### config.mk
export PLATFORM = asap7
export DESIGN_NAME = mux2_rr_ctrl
export DESIGN_NICKNAME = d
export VERILOG_FILES = /design/src/rtl/mux2_rr_ctrl_pkg.sv /design/src/rtl/mux2_rr_ctrl_rr_arb2.sv /design/src/rtl/mux2_rr_ctrl.sv
export SDC_FILE = /design/constraint.sdc
export NUM_CORES = 1
export LEC_CHECK = 0
export ABC_AREA = 1
export BUFFER_PORTS_ARGS = -buffer_cell BUFx4_ASAP7_75t_R
export CAP_MARGIN = 0
export CELL_PAD_IN_SITES_DETAIL_PLACEMENT = 1
export CELL_PAD_IN_SITES_GLOBAL_PLACEMENT = 1
export CORE_MARGIN = 2
export CORE_UTILIZATION = 30
export CORNER = BC
export CTS_CLUSTER_SIZE = 24
export DETAILED_ROUTE_END_ITERATION = 12
export PLACE_DENSITY = 0.8
export SYNTH_ARGS = -nofsm -noshare
export SYNTH_HDL_FRONTEND = slang
export SYNTH_HIERARCHICAL = 1
export SYNTH_MINIMUM_KEEP_SIZE = 0
export SYNTH_SLANG_ARGS = --single-unit
### constraint.sdc
# times in ps, capacitances in fF
create_clock -name clk -period 170 [get_ports clk]
set_clock_uncertainty 10 [all_clocks]
set_input_delay 8.5 -clock clk [delete_from_list [all_inputs] [get_ports clk]]
set_output_delay 8.5 -clock clk [all_outputs]
set_load 1 [all_outputs]
### src/rtl/mux2_rr_ctrl_pkg.sv
// Shared definitions for the mux2_rr_ctrl block: FSM encodings, select
// constants and default sizes.
package mux2_rr_ctrl_pkg;

  typedef enum logic [1:0] {
    IDLE  = 2'd0,
    DRIVE = 2'd1,
    HOLD  = 2'd2
  } state_t;

  localparam logic SEL_A = 1'b0;
  localparam logic SEL_B = 1'b1;

  localparam int WIDTH_DEF = 4;
  localparam int CNT_W     = 8;

endpackage

### src/rtl/mux2_rr_ctrl_rr_arb2.sv
// Two-requester round-robin arbiter. req[0] is source A, req[1] is source B.
// On a tie the source that was not granted last wins.
module rr_arb2
  import mux2_rr_ctrl_pkg::*;
(
  input  logic [1:0] req,
  input  logic       last,
  output logic [1:0] gnt
);

  always_comb begin
    gnt = 2'b00;
    case (req)
      2'b01:   gnt = 2'b01;
      2'b10:   gnt = 2'b10;
      2'b11:   gnt = (last == SEL_A) ? 2'b10 : 2'b01;
      default: gnt = 2'b00;
    endcase
  end

endmodule

### src/rtl/mux2_rr_ctrl.sv
// Round-robin controller around an external 2:1 mux with active-low enable.
// Optional per-source grant counters when MUX2_RR_CTRL_GRANT_CNT_EN is defined.
//
// state | meaning
// IDLE  | arbitrate sources, load granted word into mux_a/mux_b
// DRIVE | mux enabled for one cycle, mux_y captured and compared at the edge
// HOLD  | captured word offered downstream until out_ready
module mux2_rr_ctrl
  import mux2_rr_ctrl_pkg::*;
#(
  parameter int WIDTH = WIDTH_DEF
) (
  input  logic             clk,
  input  logic             rst,
  input  logic             a_valid,
  input  logic [WIDTH-1:0] a_data,
  output logic             a_ready,
  input  logic             b_valid,
  input  logic [WIDTH-1:0] b_data,
  output logic             b_ready,
  output logic [WIDTH-1:0] mux_a,
  output logic [WIDTH-1:0] mux_b,
  output logic             mux_sel,
  output logic             mux_en_n,
  input  logic [WIDTH-1:0] mux_y,
  output logic             out_valid,
  output logic [WIDTH-1:0] out_data,
  input  logic             out_ready,
`ifdef MUX2_RR_CTRL_GRANT_CNT_EN
  output logic [CNT_W-1:0] cnt_a,
  output logic [CNT_W-1:0] cnt_b,
`endif
  output logic             err
);

  state_t     state, state_nxt;
  logic       last;
  logic [1:0] gnt;

  rr_arb2 u_arb (
    .req  ({b_valid, a_valid}),
    .last (last),
    .gnt  (gnt)
  );

  always_ff @(posedge clk) begin
    if (rst) state <= IDLE;
    else     state <= state_nxt;
  end

  always_comb begin
    state_nxt = state;
    case (state)
      IDLE:    if (a_ready || b_ready) state_nxt = DRIVE;
      DRIVE:   state_nxt = HOLD;
      HOLD:    if (out_valid && out_ready) state_nxt = IDLE;
      default: state_nxt = IDLE;
    endcase
  end

  // Ready is gated by rst so no word is accepted while the block is held in reset.
  always_comb begin
    a_ready  = (state == IDLE) && !rst && gnt[0];
    b_ready  = (state == IDLE) && !rst && gnt[1];
    mux_en_n = (state != DRIVE);
  end

  always_ff @(posedge clk) begin
    if (rst) begin
      mux_a     <= '0;
      mux_b     <= '0;
      mux_sel   <= SEL_A;
      last      <= SEL_B;
      out_data  <= '0;
      out_valid <= 1'b0;
      err       <= 1'b0;
    end else begin
      case (state)
        IDLE: begin
          if (a_ready) begin
            mux_a   <= a_data;
            mux_sel <= SEL_A;
            last    <= SEL_A;
          end else if (b_ready) begin
            mux_b   <= b_data;
            mux_sel <= SEL_B;
            last    <= SEL_B;
          end
        end
        DRIVE: begin
          out_data  <= mux_y;
          out_valid <= 1'b1;
          if (mux_y != ((mux_sel == SEL_B) ? mux_b : mux_a)) err <= 1'b1;
        end
        HOLD: begin
          if (out_ready) out_valid <= 1'b0;
        end
        default: ;
      endcase
    end
  end

`ifdef MUX2_RR_CTRL_GRANT_CNT_EN
  always_ff @(posedge clk) begin
    if (rst) begin
      cnt_a <= '0;
      cnt_b <= '0;
    end else begin
      if (a_ready && (cnt_a != {CNT_W{1'b1}})) cnt_a <= cnt_a + 1'b1;
      if (b_ready && (cnt_b != {CNT_W{1'b1}})) cnt_b <= cnt_b + 1'b1;
    end
  end
`endif

endmodule

### asap7_excerpts/config.mk
# From asap7/config.mk (excerpt)
# The design's config.mk overrides what is set with ?=.
export DONT_USE_CELLS          = *x1p*_ASAP7* *xp*_ASAP7*
export DONT_USE_CELLS          += SDF* ICG*
export IO_PLACER_H             ?= M4
export IO_PLACER_V             ?= M5
export PLACE_DENSITY ?= 0.60
export MIN_ROUTING_LAYER       ?= M2
export MIN_CLK_ROUTING_LAYER   ?= M4
export MAX_ROUTING_LAYER       ?= M7
### asap7_excerpts/tech.lef
# From asap7/lef/asap7_tech_1x_201209.lef (excerpt)
LAYER M2
  TYPE ROUTING ;
  DIRECTION HORIZONTAL ;
  WIDTH 0.018 ;
  PITCH 0.045 0.036 ;
END M2
LAYER M3
  TYPE ROUTING ;
  DIRECTION VERTICAL ;
  PITCH 0.036 ;
  WIDTH 0.018 ;
END M3
LAYER M4
  TYPE ROUTING ;
  DIRECTION HORIZONTAL ;
  PITCH 0.048 ;
  WIDTH 0.024 ;
END M4
LAYER M5
  TYPE ROUTING ;
  DIRECTION VERTICAL ;
  PITCH 0.048 ;
  WIDTH 0.024 ;
END M5
LAYER M6
  TYPE ROUTING ;
  DIRECTION HORIZONTAL ;
  PITCH 0.064 ;
  WIDTH 0.032 ;
END M6
LAYER M7
  TYPE ROUTING ;
  DIRECTION VERTICAL ;
  PITCH 0.064 ;
  WIDTH 0.032 ;
  TYPE ROUTING ;
  DIRECTION VERTICAL ;
END M7
# From asap7/lef/asap7sc7p5t_28_R_1x_220121a.lef (excerpt)
SITE asap7sc7p5t
  CLASS CORE ;
  SIZE 0.054 BY 0.270 ;
END asap7sc7p5t
### asap7_excerpts/setRC.tcl
# From asap7/setRC.tcl (excerpt)
# kohm/um and fF/um, for estimates until the routed wires are extracted.
set_layer_rc -layer M2 -resistance 4.62311E-02 -capacitance 1.84542E-01
set_layer_rc -layer M3 -resistance 3.63251E-02 -capacitance 1.53955E-01
set_layer_rc -layer M4 -resistance 2.03083E-02 -capacitance 1.89434E-01
set_layer_rc -layer M5 -resistance 1.93005E-02 -capacitance 1.71593E-01
set_layer_rc -layer M6 -resistance 1.18619E-02 -capacitance 1.76146E-01
set_layer_rc -layer M7 -resistance 1.25311E-02 -capacitance 1.47030E-01
set_wire_rc -signal -resistance 3.23151E-02 -capacitance 1.73323E-01
set_wire_rc -clock -resistance 5.13971E-02 -capacitance 1.44549E-01
### asap7_excerpts/cells.lib
/* Parts of the Liberty data used for synthesis and timing (excerpt, values as in the source).
   Cells: for some kinds of gate, the type with the most instances after synthesis of the first run.
   It also covers part of the worst setup path after layout of the first run. Delay tables are given
   for some arcs of that path, cut to the rows and columns near its slews and loads. Units and
   nominal conditions, the same in each file, are given once. Everything else is left out. */
/* asap7/lib/NLDM/asap7sc7p5t_INVBUF_RVT_FF_nldm_220122.lib.gz */
library (asap7sc7p5t_INVBUF_RVT_FF_nldm_211120) {
  delay_model : table_lookup;
  capacitive_load_unit (1,ff);
  leakage_power_unit : "1pW";
  time_unit : "1ps";
  voltage_unit : "1V";
  input_threshold_pct_fall : 50;
  input_threshold_pct_rise : 50;
  nom_temperature : 0;
  nom_voltage : 0.77;
  output_threshold_pct_fall : 50;
  output_threshold_pct_rise : 50;
  slew_lower_threshold_pct_fall : 10;
  slew_lower_threshold_pct_rise : 10;
  slew_upper_threshold_pct_fall : 90;
  slew_upper_threshold_pct_rise : 90;
  operating_conditions (PVT_0P77V_0C) {
    process : 1;
    temperature : 0;
    voltage : 0.77;
  }
  lu_table_template (delay_template_7x7_x1) {
    variable_1 : input_net_transition;
    variable_2 : total_output_net_capacitance;
  }
  cell (INVx1_ASAP7_75t_R) {
    area : 0.04374;
    leakage_power () {
      value : 32.6162;
    }
    pin (Y) {
      direction : output;
      function : "!A";
      max_capacitance : 46.08;
    }
    pin (A) {
      direction : input;
      capacitance : 0.683716;
    }
  }
  cell (INVx2_ASAP7_75t_R) {
    area : 0.05832;
    pin (Y) {
      direction : output;
      function : "!A";
      max_capacitance : 92.16;
      timing () {
        related_pin : "A";
        timing_sense : negative_unate;
        timing_type : combinational;
        cell_fall (delay_template_7x7_x1) {
          index_1 ("10, 20, 40");
          index_2 ("1.44, 2.88, 5.76");
          values ( \
            "5.5889, 7.70026, 11.1566", \
            "7.02784, 9.84565, 14.151", \
            "8.81972, 12.6278, 18.3764" \
          );
        }
      }
    }
    pin (A) {
      direction : input;
      capacitance : 1.32045;
    }
  }
}
/* asap7/lib/NLDM/asap7sc7p5t_OA_RVT_FF_nldm_211120.lib.gz */
library (asap7sc7p5t_OA_RVT_FF_nldm_211120) {
  cell (OA21x2_ASAP7_75t_R) {
    area : 0.10206;
    leakage_power () {
      value : 118.393;
    }
    pin (Y) {
      direction : output;
      function : "(A1 * B) + (A2 * B)";
      max_capacitance : 92.16;
    }
    pin (A1) {
      direction : input;
      capacitance : 0.618357;
    }
    pin (A2) {
      direction : input;
      capacitance : 0.64849;
    }
    pin (B) {
      direction : input;
      capacitance : 0.636321;
    }
  }
}
/* asap7/lib/NLDM/asap7sc7p5t_SIMPLE_RVT_FF_nldm_211120.lib.gz */
library (asap7sc7p5t_SIMPLE_RVT_FF_nldm_250407) {
  lu_table_template (delay_template_7x7) {
    variable_1 : input_net_transition;
    variable_2 : total_output_net_capacitance;
  }
  cell (NAND2x2_ASAP7_75t_R) {
    area : 0.1458;
    pin (Y) {
      direction : output;
      function : "(!A) + (!B)";
      max_capacitance : 92.16;
      timing () {
        related_pin : "B";
        timing_sense : negative_unate;
        timing_type : combinational;
        cell_rise (delay_template_7x7) {
          index_1 ("5, 10");
          index_2 ("5.76, 11.52");
          values ( \
            "12.4331, 20.1678", \
            "14.0515, 21.8378" \
          );
        }
      }
    }
    pin (A) {
      direction : input;
      capacitance : 2.09909;
    }
    pin (B) {
      direction : input;
      capacitance : 2.22176;
    }
  }
  cell (NOR2x1_ASAP7_75t_R) {
    area : 0.08748;
    pin (Y) {
      direction : output;
      function : "(!A * !B)";
      max_capacitance : 46.08;
      timing () {
        related_pin : "B";
        timing_sense : negative_unate;
        timing_type : combinational;
        cell_fall (delay_template_7x7) {
          index_1 ("20, 40, 80");
          index_2 ("0.72, 1.44");
          values ( \
            "8.81029, 11.4265", \
            "11.1162, 14.5169", \
            "14.1667, 18.6409" \
          );
        }
      }
    }
    pin (A) {
      direction : input;
      capacitance : 1.08944;
    }
    pin (B) {
      direction : input;
      capacitance : 1.10419;
    }
  }
}
/* asap7/lib/NLDM/asap7sc7p5t_SEQ_RVT_FF_nldm_220123.lib */
library (asap7sc7p5t_SEQ_RVT_FF_nldm_220123) {
  lu_table_template (delay_template_7x7) {
    variable_1 : input_net_transition;
    variable_2 : total_output_net_capacitance;
  }
  cell (DFFHQNx1_ASAP7_75t_R) {
    area : 0.2916;
    leakage_power () {
      value : 150.698;
    }
    pin (QN) {
      direction : output;
      function : "IQN";
      max_capacitance : 46.08;
      timing () {
        related_pin : "CLK";
        timing_sense : non_unate;
        timing_type : rising_edge;
        cell_fall (delay_template_7x7) {
          index_1 ("20, 40");
          index_2 ("1.44, 2.88, 5.76");
          values ( \
            "40.0331, 45.8049, 54.6668", \
            "43.9543, 49.7248, 58.5865" \
          );
        }
      }
    }
    pin (CLK) {
      direction : input;
      capacitance : 0.52201;
    }
    pin (D) {
      direction : input;
      capacitance : 0.62135;
    }
    ff (IQN,IQNN) {
      clocked_on : "CLK";
      next_state : "!D";
    }
  }
}
# Word-level counts from Yosys, hierarchy flattened
# Cells that the tools add are included.
# op_classes
eq_ne	10
mux	10
bitwise	1
reduce_logical	15
# ops
operator	n
2-bit case mux with 3 select lines	2
2-bit AND reduction	5
2-bit == test, second input constant	3
2-bit two-way mux	3
2-bit != test, second input constant	3
2-bit by 1-bit == test with 1-bit output, second input constant	2
1-bit logical AND	4
4-bit two-way mux	1
4-bit != test	1
2-bit nonzero test	2
1-bit two-way mux	3
3-bit AND reduction	1
2-bit logical NOT	1
2-bit by 1-bit != test with 1-bit output, second input constant	1
1-bit case mux with 2 select lines	1
1-bit logical NOT	1
1-bit logical OR	1
1-bit inverter	1
# word_totals
regBits	18
inputBits	17
out_inout_bits	18
elab_cells	44

# Logic depth before layout (Yosys ltp)
# Gate-level depths: netlist of the first run.
# depth
depth_word	6
depth_mapped	9

# By module
# The synthesis of the first run kept the hierarchy.
# modules_own_cells
mod	instances	cells_each	area_each_um2
mux2_rr_ctrl	1	117	14.099
rr_arb2	1	5	0.408

# Worst setup path after synthesis of the first run
# No wires, ideal clock.
# synth_path
path_type	flip-flop to flip-flop
startpoint	register last
endpoint	register mux_b[0]
t_arrival_ps	148.5
setup_slack_ps	-2.6
stages_incl_launch_ff	10
path_buffers	1
period_less_slack_ps	172.6
path_cell_list	DFFHQNx1 > INVx1 > INVx2 > AOI21x1 > AND4x1 > BUFx6f > INVx8 > NAND2x2 > NOR2x1 > AOI211x1
# synth_between
elab_chain_len	5
elab_cells_between_ends	6
# synth_lines
element	line_no	rtl
from (decl)	mux2_rr_ctrl.sv:37	logic last;
from (signal assigned)	mux2_rr_ctrl.sv:73	last <= SEL_B;
from (signal assigned)	mux2_rr_ctrl.sv:83	last <= SEL_A;
from (signal assigned)	mux2_rr_ctrl.sv:87	last <= SEL_B;
2-bit two-way mux	mux2_rr_ctrl_rr_arb2.sv:16	2'b11: gnt = (last == SEL_A) ? 2'b10 : 2'b01;
2-bit case mux with 3 select lines	mux2_rr_ctrl_rr_arb2.sv:13	case (req)
via gnt[0]	mux2_rr_ctrl.sv:38	logic [1:0] gnt;
1-bit logical AND	mux2_rr_ctrl.sv:63	a_ready = (state == IDLE) && !rst && gnt[0];
via a_ready	mux2_rr_ctrl.sv:17	output logic a_ready,
1-bit inverter (no source line)	n/a	
3-bit AND reduction (no source line)	n/a	
to (signal assigned)	mux2_rr_ctrl.sv:85	mux_b <= b_data;
to (decl)	mux2_rr_ctrl.sv:22	output logic [WIDTH-1:0] mux_b,
# The timed path passes the listed nets, and every way through them passes these cells.
# A chain may end at the register's enable or synchronous reset.

# Worst setup path after layout of the first run
# layout_path
startpoint	register last
endpoint	register mux_b[2]
# layout_between
elab_chain_len	5
elab_cells_between_ends	6
# layout_lines
element	line_no
2-bit two-way mux	mux2_rr_ctrl_rr_arb2.sv:16
2-bit case mux with 3 select lines	mux2_rr_ctrl_rr_arb2.sv:13
via gnt[0]	mux2_rr_ctrl.sv:38
1-bit logical AND	mux2_rr_ctrl.sv:63
1-bit inverter (no source line)	n/a
3-bit AND reduction (no source line)	n/a
# The timed path passes the listed nets, and every way through them passes these cells.

# Use of the excerpt's cells after synthesis of the first run
# synth_cell_usage
lib_cell	n	area_um2
INVx1	24	1.050
DFFHQNx1	18	5.249
OA21x2	17	1.735
NOR2x1	16	1.400
INVx2	3	0.175
NAND2x2	1	0.146
other types (14)	43	4.753
all cells	122	14.507

# Slew, load and delay along the final worst setup path of the first run
# With extracted wires. A load is pins plus wire; the timer also models wire resistance, so a delay can differ from the table's value at that load.
# layout_path_start
path_type	flip-flop to flip-flop
launch_clock_arrival_ps	34.1
# layout_path_arcs
lib_cell	arc	edge_in_out	wire_delay_in_ps	in_slew_ps	fanout	load_cap_fF	cell_delay_ps	t_out_ps
DFFHQNx1	CLK to QN	rise to fall	0.0	24.7	2	2.15	43.7	77.7
INVx2	A to Y	fall to rise	0.2	21.5	2	2.33	10.2	88.2
INVx2	A to Y	rise to fall	0.3	12.7	1	1.17	5.5	94.0
AOI21x1	A2 to Y	fall to rise	0.1	6.1	1	0.94	8.4	102.5
AND4x1	A to Y	rise to rise	0.1	10.9	1	1.38	23.0	125.6
BUFx6f	A to Y	rise to rise	0.1	14.4	4	8.43	16.5	142.2
INVx8	A to Y	rise to fall	0.9	12.8	2	3.04	5.3	148.4
NAND2x2	B to Y	fall to rise	0.2	5.5	8	8.78	16.3	165.0
NOR2x1	B to Y	rise to fall	0.8	32.3	1	1.07	11.7	177.5
AOI211x1	B to Y	fall to rise	0.1	13.0	1	1.00	12.2	189.7
# layout_capture
t_arrival_ps	189.8
t_required_ps	182.0
setup_slack_ps	-7.9

==> results of run 1 <==
worst paths after layout:
check	start	endpoint	slack [ps]	cells past startpoint
setup / recovery	last	mux_b[2]	-8	9
hold / removal	rst	out_valid	2	4
setup reg to reg	last	mux_b[2]	-8	9
hold reg to reg	err	err	28	1
layout make-up:
| cell class | instances | share of cell area |
|---|---|---|
| clock buffer | 3 | 0.00966 |
| inverter | 29 | 0.0670 |
| multi-input combinational | 70 | 0.325 |
| sequential | 18 | 0.232 |
| tap | 50 | 0.0644 |
| timing repair buffer | 76 | 0.302 |
Yosys cell counts:
cell type	n
AOI21x1	4
DFFHQNx1	18
BUFx3	1
AND2x2	4
AND4x1	2
AO21x1	1
BUFx6f	2
OA211x2	2
NAND2x2	1
INVx2	3
AND3x1	1
OA21x2	17
INVx8	1
NAND2x1	8
BUFx2	2
INVx4	1
OAI21x1	10
INVx1	24
AOI211x1	4
NOR2x1	16
through the flow:
| stage | util | total power (µW) | hold slack, ps |
|---|---|---|---|
| floorplan | - | 296 | 1.24 |
| global placement | 0.423 | 351 | 16.8 |
| detailed placement | 0.423 | 354 | 17.1 |
| CTS | 0.485 | 448 | 1.06 |
| global route | 0.489 | 464 | 2.10 |
| finish | 0.489 | 448 | 1.64 |
power groups by stage:
stage                     sequential (µW)  combinational (µW)  clock [µW]
after global placement                203                 148           0
final                                 197                 176        75.4
after floorplan                       203                93.0           0
after detailed placement              204                 151           0
after global routing                  198                 184        81.4
after CTS                             197                 175        75.9
logic make-up (layout without fill, tap and decap cells):
kind of cell | count (synthesis) | in the layout | share of synthesized area
AOI/OAI and AO/OA | 38 | 38 | 0.303
and+or+nand+nor | 32 | 32 | 0.199
DFF | 18 | 18 | 0.362
buffers and inverters | 34 | 108 | 0.137
state kept, by name (all words and copies together), names as in the netlist:
signal     cells
last           1
out_data       4
mux_b          4
mux_sel        1
out_valid      1
mux_a          4
err            1
state          2
critical path, delay by kind of cell (launching register included):
family | cells | cell delay [ps]
flip-flops | 1 | 44
buffers and inverters | 4 | 38
AND/OR/NAND/NOR | 3 | 51
AO/OA/AOI/OAI | 2 | 21
metal layers:
metal | up-vias | part of all wire | track usage
M5 | 0 | 0.038 | 0.0136
M1 | 529 | - | -
M4 | 19 | 0.085 | 0.0231
M6 | 0 | 0 | 0
M2 | 662 | 0.35 | 0.0734
M3 | 47 | 0.53 | 0.0977
M7 | - | 0 | 0
timing repair:
item                                   4_1_cts  5_1_grt
setup endpoints to repair                    7       13
endpoints found under the hold margin       15        0
gates cloned                                 0        0
resized for setup                            4        3
pin swaps                                    3        0
setup buffers                                4        1
hold buffers                                30        0
==> summary.txt, run 1 <==
Run status: finished with violations
Failing checks: setup timing
Nets@finish: 215
Initial core utilization: 0.313
Reg power frac: 0.440
Worst-Margin Slew: 44.4 ps
GR Overflow Total: 0
Final worst path period share: 1.05
Register area share after synthesis: 0.362
Clock slew at reported path FFs: 25 ps
Switching power total: 139 µW
CP peak stage delay: 44 ps
Global-route wire length before repair: 673 µm
Post-Route Setup TNS: -48.0 ps
Layout Area Growth over Synthesis: 56.0%
Final cell count without fillers: 246
#FFs+latches synth: 18
Peak VDD IR: 3.51 mV
Slowest CP cell: DFFHQNx1
WL/cell: 1.63 µm
DR WL M3: 210 µm
Synthesized instance count: 122
Die Area: 120 µm²
Worst Setup Slack, final: -7.89 ps
Part of the power in combinational logic: 0.392
Critical path fanouts, max: 8
Row Count: 25
Largest net degree at the start of global routing: 12
Core area: 46.3 µm²
RSZ-0062 raised after global routing: true
Number of global-route vias before repair: 1378
Most area-consuming cells after synthesis: DFFHQNx1 (36%), OA21x2 (12%), NOR2x1 (9.6%)
Fmax: 5620 MHz
Period minus WS final: 178 ps
Die Width: 11.0 µm
Area share of the largest cell type after synthesis: 0.362
Area of the multi-input gates: 7.35 µm²
Final instance area: 22.6 µm²
Max-slew violations: 0
Synth Warn #: 33
CTS tree: done
Critical Path RT: 182 ps
Clk Latency, worst-skew pair: 34 ps
DR iter-0 viols: 15
Drt total wl: 400 µm
Crit-path cells: INVx2 > INVx2 > AOI21x1 > AND4x1 > BUFx6f > INVx8 > NAND2x2 > NOR2x1 > AOI211x1
Total clock sinks: 18
Placed inst area: 19.6 µm²
Number of max-cap violations: 0
Placed Instances: 208
Final Setup Violations: 10
Crit end category: register
DRC: 0
Post-Syn Area: 14.5 µm²
Distinct cells, synth: 20
Power per cell area: 19800 nW/µm²
M4 wire length: 34 µm
Crit path top cell by count: INVx2
DRT Pass-1 Iters: 2
WP data arrival: 190 ps
Share of post-route cells with drive strength above 1: 0.577
GP Congestion: 0.509
Vias per inst: 5.11
IO buf count: 34
DR vias: 1257
CTS buffer count: 3
Hold WC Path Type: in -> reg
# IOs: 35
Post-synth top area cell: DFFHQNx1
Rel. slew slack: 0.861
Sw Share: 0.310
Final hold viol count: 0
Detail Route Antenna Nets: 0
DP HPWL: 315 µm
Pre-CTS setup slack: -7.46 ps
Syn nets: 139
CTS H-tree depth: 1
Worst Setup Path Type: reg -> reg
# diodes: 0
Die Ht: 11.0 µm
Internal power: 309 µW
Clk pwr share: 0.168
Most frequent cells in the layout: BUFx2 (33), BUFx4 (33), INVx1 (21)
Root Buffer: BUFx2
Register Area: 5.25 µm²
FILL cells: 335
Clock buffer depth: 2
M2 wire length: 139 µm
Syn Area/Cell: 0.119 µm²
Leak Pwr: 0.0143 µW
Startpoint types: register
Global Route Usage Sum: 0.0432
Power figures use the tool's default switching activity.
==> run 2: changes to the inputs <==
- CORE_ASPECT_RATIO: unset -> 0.9
==> run 2 against run 1 <==
The run still ends with setup timing unresolved. Register-to-register slack worse by 3 ps. Sequential power is essentially flat. Non-clock buffer count is 7 higher. Routed wire length increased by 12%.
==> summary.txt, run 2 (synthesized netlist as in run 1, its figures left out) <==
Root Buffer: BUFx2
Share of post-route cells with drive strength above 1: 0.603
DP HPWL: 318 µm
Number of max-cap violations: 0
DRC: 0
Crit end category: register
Critical path startpoint: last
Power per cell area: 20500 nW/µm²
Period minus WS final: 181 ps
CTS tree: done
Layout Area Growth over Synthesis: 62.0%
Die Ht: 10.6 µm
DR iter-0 viols: 7
Run status: finished with violations
Critical path fanouts, max: 8
WP data arrival: 196 ps
GR Overflow Total: 0
DR vias: 1342
M4 GRT Util: 0.0309
Clock buffer depth: 2
Global-route wire length before repair: 669 µm
IO buf count: 34
Biggest regs: mux_a x4, mux_b x4, out_data x4
Most frequent cells in the layout: BUFx2 (34), BUFx4 (32), INVx1 (20)
Failing checks: setup timing
GR peak layer: M3
R2R depth: 8
Leak Pwr: 0.0155 µW
Hold WC Path Type: in -> reg
Clock slew at reported path FFs: 26 ps
Drt total wl: 447 µm
Rel. slew slack: 0.889
Clk Latency, worst-skew pair: 35 ps
Peak VDD IR: 4.40 mV
Final hold viol count: 0
Critical Path RT: 185 ps
GP Congestion: 0.512
M3 Resource Use GR: 0.0951
Commonest non-fill, non-tap cell in the layout: BUFx2
# IOs: 35
Fmax: 5540 MHz
Number of global-route vias before repair: 1356
CTS H-tree depth: 1
Initial core utilization: 0.323
Largest net degree at the start of global routing: 12
RSZ-0062 raised after global routing: true
Worst Setup Path Type: reg -> reg
Setup slack, reg-to-reg: -11 ps
Global Route Usage Sum: 0.0447
Core area: 44.9 µm²
Reg-to-reg endpoint: mux_b[1]
Row Count: 23
Pre-CTS setup slack: -5.76 ps
Detail Route Antenna Nets: 0
CTS buffer count: 3
Max-slew violations: 0
Worst-Margin Slew: 35.5 ps
# diodes: 0
Power Total: 482 µW
Die Area: 120 µm²
Final worst path period share: 1.06
Vias per inst: 5.37
Total clock sinks: 18
WL/cell: 1.79 µm
Die Width: 11.3 µm
Startpoint types: register
RR Startpoint: last
FILL cells: 344
Nets@finish: 222
CP endpoint: mux_b[1]
M2 Use GR: 0.0811
Worst Setup Slack, final: -10.6 ps
Final Setup Violations: 7
DRT Pass-1 Iters: 2
[run 2: worst min-delay path by stage]
stage                     startpoint        to  slack, ps  depth (start not counted)
after floorplan            b_data[3]  mux_b[3]          1                          2
after global placement           rst       err         16                          2
after detailed placement         rst       err         17                          2
after CTS                    a_valid  state[0]          1                          5
after global routing       b_data[2]  mux_b[2]          3                          5
final                      b_data[1]  mux_b[1]          4                          5
[run 2: layout make-up]
type,instances,area (µm²),share of cell area
multi-input combinational,70,7.36,0.313
tap,46,1.34,0.0571
sequential,18,5.25,0.223
clock buffer,4,0.335,0.0143
inverter,29,1.53,0.0651
timing repair buffer,83,7.68,0.327
[run 2: per-stage QoR]
| stage | utilization | setup TNS (ps) | instances | hold WS, ps | cell area (µm²) |
|---|---|---|---|---|---|
| after floorplan | - | -7.53 | 122 | 1.24 | 14.5 |
| after global placement | 0.436 | -8.00 | 204 | 16.3 | 19.6 |
| after detailed placement | 0.436 | -34.1 | 204 | 16.6 | 19.6 |
| after CTS | 0.511 | -77.4 | 244 | 1.46 | 22.9 |
| after global routing | 0.523 | -96.8 | 250 | 3.22 | 23.5 |
| final | 0.523 | -46.4 | 250 | 3.52 | 23.5 |
[run 2: layer usage]
metal  vias up  wire length [µm]  share of wire
M1         544                 -              -
M3          59               226           0.51
M4          19                47           0.11
M6           0                 0              0
M5           0                15          0.034
M2         720               157           0.35
M7           -                 0              0
[run 2: what timing repair did]
item                       in CTS  in global routing
hold endpoints to repair       15                  0
hold buffers                   31                  0
pin swaps                       4                  5
gates resized for setup         8                  6
setup endpoints to repair       7                 14
setup buffers                   5                  6
cloned                          0                  1
[run 2: report_power, final]
group          internal [µW]  leakage, µW  total, µW  switching, µW
Combinational            111       0.0124        191           79.8
Clock                   38.1     0.000217       93.4           55.3
Sequential               185      0.00290        198           13.1
Total                    334       0.0155        482            148
[run 2: critical path, stage by stage (launching register included)]
cell,delay (ps)
DFFHQNx1,45
INVx2,9
BUFx3,14
AOI21x1,8
AND4x2,30
BUFx6f,15
NAND2x2,12
BUFx3,17
AOI211x1,10
==> run 3: changes to the inputs <==
==> constraint.sdc (replaced) <==
# times in ps, capacitances in fF
create_clock -name clk -period 170 [get_ports clk]
set_clock_uncertainty 10 [all_clocks]
set_input_delay 0 -clock clk [delete_from_list [all_inputs] [get_ports clk]]
set_output_delay 0 -clock clk [all_outputs]
set_load 1 [all_outputs]
==> run 3 against run 2 <==
The run still ends with setup timing unresolved. Sequential power hardly changed. First-iteration DRC count is 57% lower. Die area stayed put. Fmax is 0.31% higher. Clock power is 19% lower. Worst hold slack worse by 3.0 ps. Design area is 1.6% lower. Final cell count is 0.40% lower. Largest cell class unchanged. Largest power group unchanged.
==> summary.txt, run 3 (synthesized netlist as in run 1, its figures left out) <==
Crit end category: register
Final Setup Violations: 9
# diodes: 0
Number of max-cap violations: 0
Period minus WS final: 180 ps
Rel. slew slack: 0.863
DR vias: 1339
Slowest CP cell: DFFHQNx1
CTS buffer count: 3
Hold WC Path Type: in -> reg
Commonest non-fill, non-tap cell in the layout: BUFx2
DRC: 0
Nets@finish: 222
GR Overflow Total: 0
Critical path fanouts, max: 3
Largest net degree at the start of global routing: 15
Placed Instances: 203
Die Width: 11.3 µm
WP data arrival: 199 ps
Most frequent cells in the layout: BUFx2 (41), BUFx4 (32), INVx1 (22)
GP Congestion: 0.518
CP peak stage delay: 44 ps
Failing checks: setup timing
Max-slew violations: 0
Run status: finished with violations
Final worst path period share: 1.06
# IOs: 35
Buf+Inv Stages, Crit Path: 5
IO buf count: 34
Share of post-route cells with drive strength above 1: 0.586
Worst Setup Path Type: reg -> reg
Clock buffer depth: 2
DR iter-0 viols: 3
Die Area: 120 µm²
Initial core utilization: 0.323
Power per cell area: 19600 nW/µm²
Total clock sinks: 18
Top delay family on crit path: buffers and inverters
Clk Latency, worst-skew pair: 33 ps
Die Ht: 10.6 µm
Drt total wl: 430 µm
Root Buffer: BUFx2
Crit-path cells: INVx2 > INVx2 > AOI21x1 > AND4x1 > BUFx6f > BUFx6f > BUFx6f > OA21x2 > OA21x2
Worst-Margin Slew: 43.9 ps
Clock slew at reported path FFs: 23 ps
FILL cells: 352
Vias per inst: 5.38
DP HPWL: 308 µm
Critical Path RT: 189 ps
WL/cell: 1.73 µm
Row Count: 23
Global-route wire length before repair: 669 µm
Crit path top cell by count: BUFx6f
Worst Setup Slack, final: -10.1 ps
Detail Route Antenna Nets: 0
Number of global-route vias before repair: 1364
DRT Pass-1 Iters: 2
Biggest regs: mux_a x4, mux_b x4, out_data x4
Final cell count without fillers: 249
Leak Pwr: 0.0148 µW
Fmax: 5550 MHz
Pre-CTS setup slack: -4.47 ps
Global Route Usage Sum: 0.0442
RSZ-0062 raised after global routing: true
Core area: 44.9 µm²
Hold slack: 0.502 ps
Layout Area Growth over Synthesis: 59.5%
Final hold viol count: 0
CTS tree: done
Startpoint types: register
Peak VDD IR: 4.43 mV
CTS H-tree depth: 1
-- run 3: repair_timing --
item | in CTS | in global routing
hold endpoints to repair | 17 | 0
hold buffers | 38 | 0
pin swaps | 8 | 3
gates resized for setup | 6 | 1
setup endpoints to repair | 6 | 10
setup buffers | 4 | 1
-- run 3: metrics by stage --
step / TNS, ps / power (µW) / cell area [µm²] / util
3_5_place_dp: -26.6 / 355 / 19.5 / 0.434
5_1_grt: -103 / 466 / 23.1 / 0.515
2_1_floorplan: -7.53 / 296 / 14.5 / -
3_3_place_gp: -7.62 / 352 / 19.5 / 0.434
6_report: -55.6 / 453 / 23.1 / 0.515
4_1_cts: -35.2 / 452 / 23.0 / 0.512
-- run 3: worst reg2reg max path, stage delays in order, from the launching register on --
cell and delay [ps]:
DFFHQNx1 44, INVx2 11, INVx2 6, AOI21x1 8, AND4x1 25, BUFx6f 16, BUFx6f 14, BUFx6f 11
OA21x2 15, OA21x2 15
-- run 3: power by group --
part	total, µW	internal [µW]	switching (µW)
Combinational	180	104	76.4
Clock	75.3	24.2	51.1
Sequential	198	185	12.9
Total	453	313	140
-- run 3: layout make-up --
cell class	instances	area (µm²)	area share
multi-input combinational	70	7.35	0.318
sequential	18	5.25	0.227
timing repair buffer	83	7.49	0.324
tap	46	1.34	0.0580
inverter	29	1.49	0.0643
clock buffer	3	0.219	0.00945
-- run 3: metal layers --
layer	up-vias	track usage	part of all wire	wire, µm
M1	543	-	-	-
M2	700	0.0774	0.34	145
M3	76	0.0961	0.51	221
M4	20	0.0303	0.12	51
M5	0	0.0100	0.028	12
M6	0	0	0	0
M7	-	0	0	0
-- run 3: path summary, 6_finish.rpt --
path / from / endpoint / slack (ps) / cells past startpoint
max reg2reg: last / mux_a[0] / -10 / 9
min reg2reg: err / err / 27 / 1
min: mux_y[2] / out_data[2] / 0.5 / 4
max: last / mux_a[0] / -10 / 9
